File: src/rtl/cpu_dbg_pkg.sv
// Shared debug-path types and sizes for the regfile,
// the core operand-read mux and the dump reader.
package cpu_dbg_pkg;

  localparam int NUM_REGS = 16;
  localparam int ADDR_W   = 4;
  localparam int DATA_W   = 32;

  typedef enum logic [1:0] {
    IDLE,
    REQ,
    READ,
    SEND
  } dump_state_t;

endpackage

File: src/rtl/regfile_dump.sv
// Walks a register range through the borrowed regfile
// read port and streams (addr, data) beats out.
module regfile_dump
  import cpu_dbg_pkg::*;
(
  input  logic              clk,
  input  logic              rst_n,
  input  logic              start,
  input  logic [ADDR_W-1:0] first_addr,
  input  logic [ADDR_W-1:0] last_addr,
  output logic              rd_req,
  input  logic              rd_gnt,
  output logic [ADDR_W-1:0] rd_addr,
  input  logic [DATA_W-1:0] rd_data,
  output logic              out_valid,
  input  logic              out_ready,
  output logic [ADDR_W-1:0] out_addr,
  output logic [DATA_W-1:0] out_data,
  output logic              busy,
  output logic              done
);

  dump_state_t       state;
  logic [ADDR_W-1:0] cur;
  logic [ADDR_W-1:0] end_r;
  logic [ADDR_W-1:0] nxt;

  // address wraps naturally at NUM_REGS
  assign nxt = cur + ADDR_W'(1);

  // dump FSM with all outputs registered
  always_ff @(posedge clk or negedge rst_n) begin
    if (!rst_n) begin
      state     <= IDLE;
      cur       <= '0;
      end_r     <= '0;
      rd_addr   <= '0;
      rd_req    <= 1'b0;
      out_valid <= 1'b0;
      out_addr  <= '0;
      out_data  <= '0;
      busy      <= 1'b0;
      done      <= 1'b0;
    end else begin
      done <= 1'b0;
      case (state)
        IDLE: begin
          if (start) begin
            cur     <= first_addr;
            end_r   <= last_addr;
            rd_addr <= first_addr;
            rd_req  <= 1'b1;
            busy    <= 1'b1;
            state   <= REQ;
          end
        end
        REQ: begin
          if (rd_gnt) begin
            state <= READ;
          end
        end
        READ: begin
          if (rd_gnt) begin
            out_data  <= rd_data;
            out_addr  <= cur;
            out_valid <= 1'b1;
            rd_req    <= 1'b0;
            state     <= SEND;
          end else begin
            state <= REQ;
          end
        end
        SEND: begin
          if (out_valid && out_ready) begin
            out_valid <= 1'b0;
            if (cur == end_r) begin
              done    <= 1'b1;
              busy    <= 1'b0;
              rd_addr <= '0;
              state   <= IDLE;
            end else begin
              cur     <= nxt;
              rd_addr <= nxt;
              rd_req  <= 1'b1;
              state   <= REQ;
            end
          end
        end
        default: state <= IDLE;
      endcase
    end
  end

endmodule

File: config.mk
export PLATFORM = asap7
export DESIGN_NAME = regfile_dump
export DESIGN_NICKNAME = d
export VERILOG_FILES = /design/src/rtl/cpu_dbg_pkg.sv /design/src/rtl/regfile_dump.sv
export SDC_FILE = /design/constraint.sdc
export NUM_CORES = 1
export LEC_CHECK = 0
export ABC_AREA = 1
export BUFFER_PORTS_ARGS = -buffer_cell BUFx2_ASAP7_75t_R
export CAP_MARGIN = 20
export CORE_MARGIN = 0.75
export CORE_UTILIZATION = 53
export CORNER = BC
export CTS_CLUSTER_SIZE = 30
export DETAILED_ROUTE_END_ITERATION = 8
export GPL_ROUTABILITY_DRIVEN = 0
export HOLD_SLACK_MARGIN = 8.0
export PLACE_DENSITY = 0.89
export RECOVER_POWER = 25
export SKIP_LAST_GASP = 1
export SLEW_MARGIN = 25
export SYNTH_ARGS = -nofsm -noshare
export SYNTH_HDL_FRONTEND = slang
export SYNTH_SLANG_ARGS = --single-unit
File: constraint.sdc
# times in ps, capacitances in fF
create_clock -name clk -period 190 [get_ports clk]
set_input_delay 9.5 -clock clk [delete_from_list [all_inputs] [get_ports clk]]
set_output_delay 9.5 -clock clk [all_outputs]
set_load 2 [all_outputs]
==> impl_metrics.ini <==
[clocking]
clock_path_buffers = 2
cts_made_buffers = 5
insertion_delay_ps = 43
cts_root_buf = BUFx2
path_clk_slew_ps = 39
htree_levels = 2
tritoncts = done
cts_sinks = 54

[pwr]
peakVddDrop_mv = 10.6
internal_power_mw = 1.59
p_total_mw = 2.65
clock_power_share = 0.084
p_sw_mw = 1.07
power_density_nw_per_um2 = 43800
power_frac_comb = 0.613
p_leak_nw = 30.2
p_seq_frac = 0.302
switching_share = 0.402

[grt]
grt_util_all_layers = 0.119
grt_start_max_net_pins = 43
grt_first_pass_wirelength_um = 1530
grt_pass1_vias = 3362
overflow = 0

[routing]
viasPerCell = 5.79
drc = 0
wl_um = 1130
ant_nets = 0
dr_total_vias = 3606
drtIter0Drc = 63
first_pass_iters = 3
wl_per_cell_um = 1.81

[timing]
worst_slew_pin_slew_ps = 114
fin_skew_ps = 4.32
slew_headroom = 0.644
setup_viol = 5
rsz0062_at_grt = false
post-route-period-util = 1.03
finalHoldViolCount = 0
finalCriticalPeriod_ps = 195
setup_ws_ps = -5.32
hold_ws_ps = 9.65
fmax_ghz = 5.12
maxSlewViolCount = 0

[floorplanning]
design.portCount = 89
die_w_um = 10.1
std_cell_rows = 31
fp.coreArea_sq_um = 71.9
die-area_sq_um = 102
initial_utilization = 0.547
dieHeight_um = 10.1

[layout]
fin_util = 0.843
fill_cells = 250
final_cell_area_sq_um = 60.6
drive_above_1_share = 0.526
area_delta_synth_final_pct = 54.3
multi_input_area_sq_um = 15.2
final_cells = 623
nNetsFinal = 605
seqCellArea_sq_um = 20.5
diodes = 0

[placement]
dp_hpwl_um = 595
portBuffers = 88
dpl_cell_area_sq_um = 49.8
dp_cells = 478

[critical_path]
reg2reg_slack_ps = -5
r2r_end = out_data[5]$_DFFE_PN0P_
end_kind = flop
reg2regPathDepth = 6
path_class = flop to flop
cp_max_fo = 42
rr_startpoint = state[0]$_DFFE_PN0P_
cp_data_required_time_ps = 233
start_kind = flop
crit_arrival_ps = 238

[yosys]
syn_area_per_cell_sq_um = 0.142
ys_warn_count = 1
ys_seq_area_frac = 0.521
netlist_top_cells_area = DFFASRHQNx1 52%, AO21x1 9.6%, AND2x2 7.6%
synth_cell_types = 24
yosys.area.top_type_share = 0.521
synthesis.area_sq_um = 39.3
yosys.area.top_type = DFFASRHQNx1
ys_ff_latch = 54
netlist_instances = 276

[worst_hold_path]
hold_class = input port to flop
hold_depth = 5
hp-start = rd_data[12]
worstHoldEndpoint = out_data[12]$_DFFE_PN0P_

[job]
cap_violations = 0

[run_status]
violations = negative setup slack
status = complete, but fails checks
-- worst max-delay path, stage by stage, from the launching register on --
cell and delay (ps):
DFFASRHQNx1 48, INVx1 12, OR3x1 28, BUFx6f 21, AND2x2 32, AO21x1 16, BUFx2 13
-- power by group through the flow --
| stage | Sequential, mW | Clock (mW) | Combinational (mW) |
|---|---|---|---|
| after CTS | 0.799 | 0.220 | 1.55 |
| after floorplan | 0.787 | 0 | 1.12 |
| after global placement | 0.806 | 0 | 1.38 |
| final | 0.802 | 0.224 | 1.63 |
| after detailed placement | 0.813 | 0 | 1.40 |
| after global routing | 0.811 | 0.233 | 1.69 |
-- synthesized netlist by cell type --
master and count:
NOR2x2 1, NOR3x1 1, NAND2x1 27, AND2x2 34, NOR2x1 15, XNOR2x2 5
INVx2 3, OR3x1 1, TIEHIx1 1, AO22x1 1, BUFx6f 3, XOR2x2 6
AO21x1 43, OAI21x1 9, AOI21x1 5, OAI22x1 1, NAND3x1 1, NAND3x2 1
NAND2x2 1, BUFx3 1, DFFASRHQNx1 54, INVx1 53, BUFx2 8, AND3x1 1
-- state kept, by name, summed over array words and instances, names as in the netlist --
| name | cells |
|---|---|
| out_data | 32 |
| cur | 4 |
| end_r | 4 |
| out_addr | 4 |
| rd_addr | 4 |
| state | 2 |
| busy | 1 |
| done | 1 |
| out_valid | 1 |
| rd_req | 1 |
-- worst max-delay path by stage --
stage	from	endpoint	slack [ps]	cells after the start
after floorplan	state[0]$_DFFE_PN0P_	rd_addr[1]$_DFFE_PN0P_	18	7
final	state[0]$_DFFE_PN0P_	out_data[5]$_DFFE_PN0P_	-5	6
after detailed placement	cur[2]$_DFFE_PN0P_	cur[3]$_DFFE_PN0P_	14	6
after global routing	end_r[3]$_DFFE_PN0P_	cur[1]$_DFFE_PN0P_	0.5	6
after CTS	state[1]$_DFFE_PN0P_	out_data[31]$_DFFE_PN0P_	4	5
after global placement	cur[2]$_DFFE_PN0P_	rd_addr[3]$_DFFE_PN0P_	18	6
-- layer usage --
layer | part of all wire | up-vias | global-route usage | wire length, um
M1 | - | 1337 | - | -
M2 | 0.28 | 1892 | 0.239 | 314
M3 | 0.55 | 314 | 0.278 | 618
M4 | 0.12 | 63 | 0.0260 | 132
M5 | 0.056 | 0 | 0.0313 | 63
M6 | 0 | 0 | 0 | 0
M7 | 0 | - | 0 | 0
-- placed cells by master (no fill, tap or decap), drive strengths merged, types with 2 or more instances in the layout --
| cell type | netlist | routed |
|---|---|---|
| OAI21 | 9 | 9 |
| INV | 56 | 58 |
| DFFASRHQN | 54 | 54 |
| AND2 | 34 | 34 |
| BUF | 12 | 242 |
| TIEHI | 1 | 54 |
| AOI21 | 5 | 5 |
| XOR2 | 6 | 6 |
| NAND2 | 28 | 28 |
| XNOR2 | 5 | 5 |
| NOR2 | 16 | 16 |
| NAND3 | 2 | 2 |
| AO21 | 43 | 43 |
-- area by class of cell --
| type | count | area share |
|---|---|---|
| Clock inverter | 2 | 0.00289 |
| Timing Repair Buffer | 236 | 0.289 |
| Inverter | 56 | 0.0411 |
| Tap cell | 62 | 0.0298 |
| Multi-Input combinational cell | 153 | 0.250 |
| Clock buffer | 6 | 0.00986 |
| Sequential cell | 54 | 0.338 |
| Tie cell | 54 | 0.0390 |
-- metrics by stage --
| stage | setup TNS [ps] | setup WS [ps] |
|---|---|---|
| floorplan | 0 | 18.4 |
| global placement | 0 | 17.7 |
| detailed placement | 0 | 13.5 |
| CTS | 0 | 3.61 |
| global route | 0 | 0.461 |
| finish | -7.42 | -5.32 |
-- what timing repair did --
action,in CTS,in global routing
hold buffers,103,33
endpoints found under the setup margin,0,12
setup buffers,0,1
endpoints found under the hold margin,80,29
gates resized for setup,0,0
-- logic make-up (layout without fill, tap and decap cells) --
| group | after synthesis | count (layout) | share of synthesized area |
|---|---|---|---|
| compound gates | 59 | 59 | 0.144 |
| xor+xnor | 11 | 11 | 0.0449 |
| buf+inv | 68 | 300 | 0.0917 |
| flops | 54 | 54 | 0.521 |
| other cells | 1 | 54 | 0.00111 |
| simple gates | 83 | 83 | 0.197 |
(Power assumes the default switching activity.)
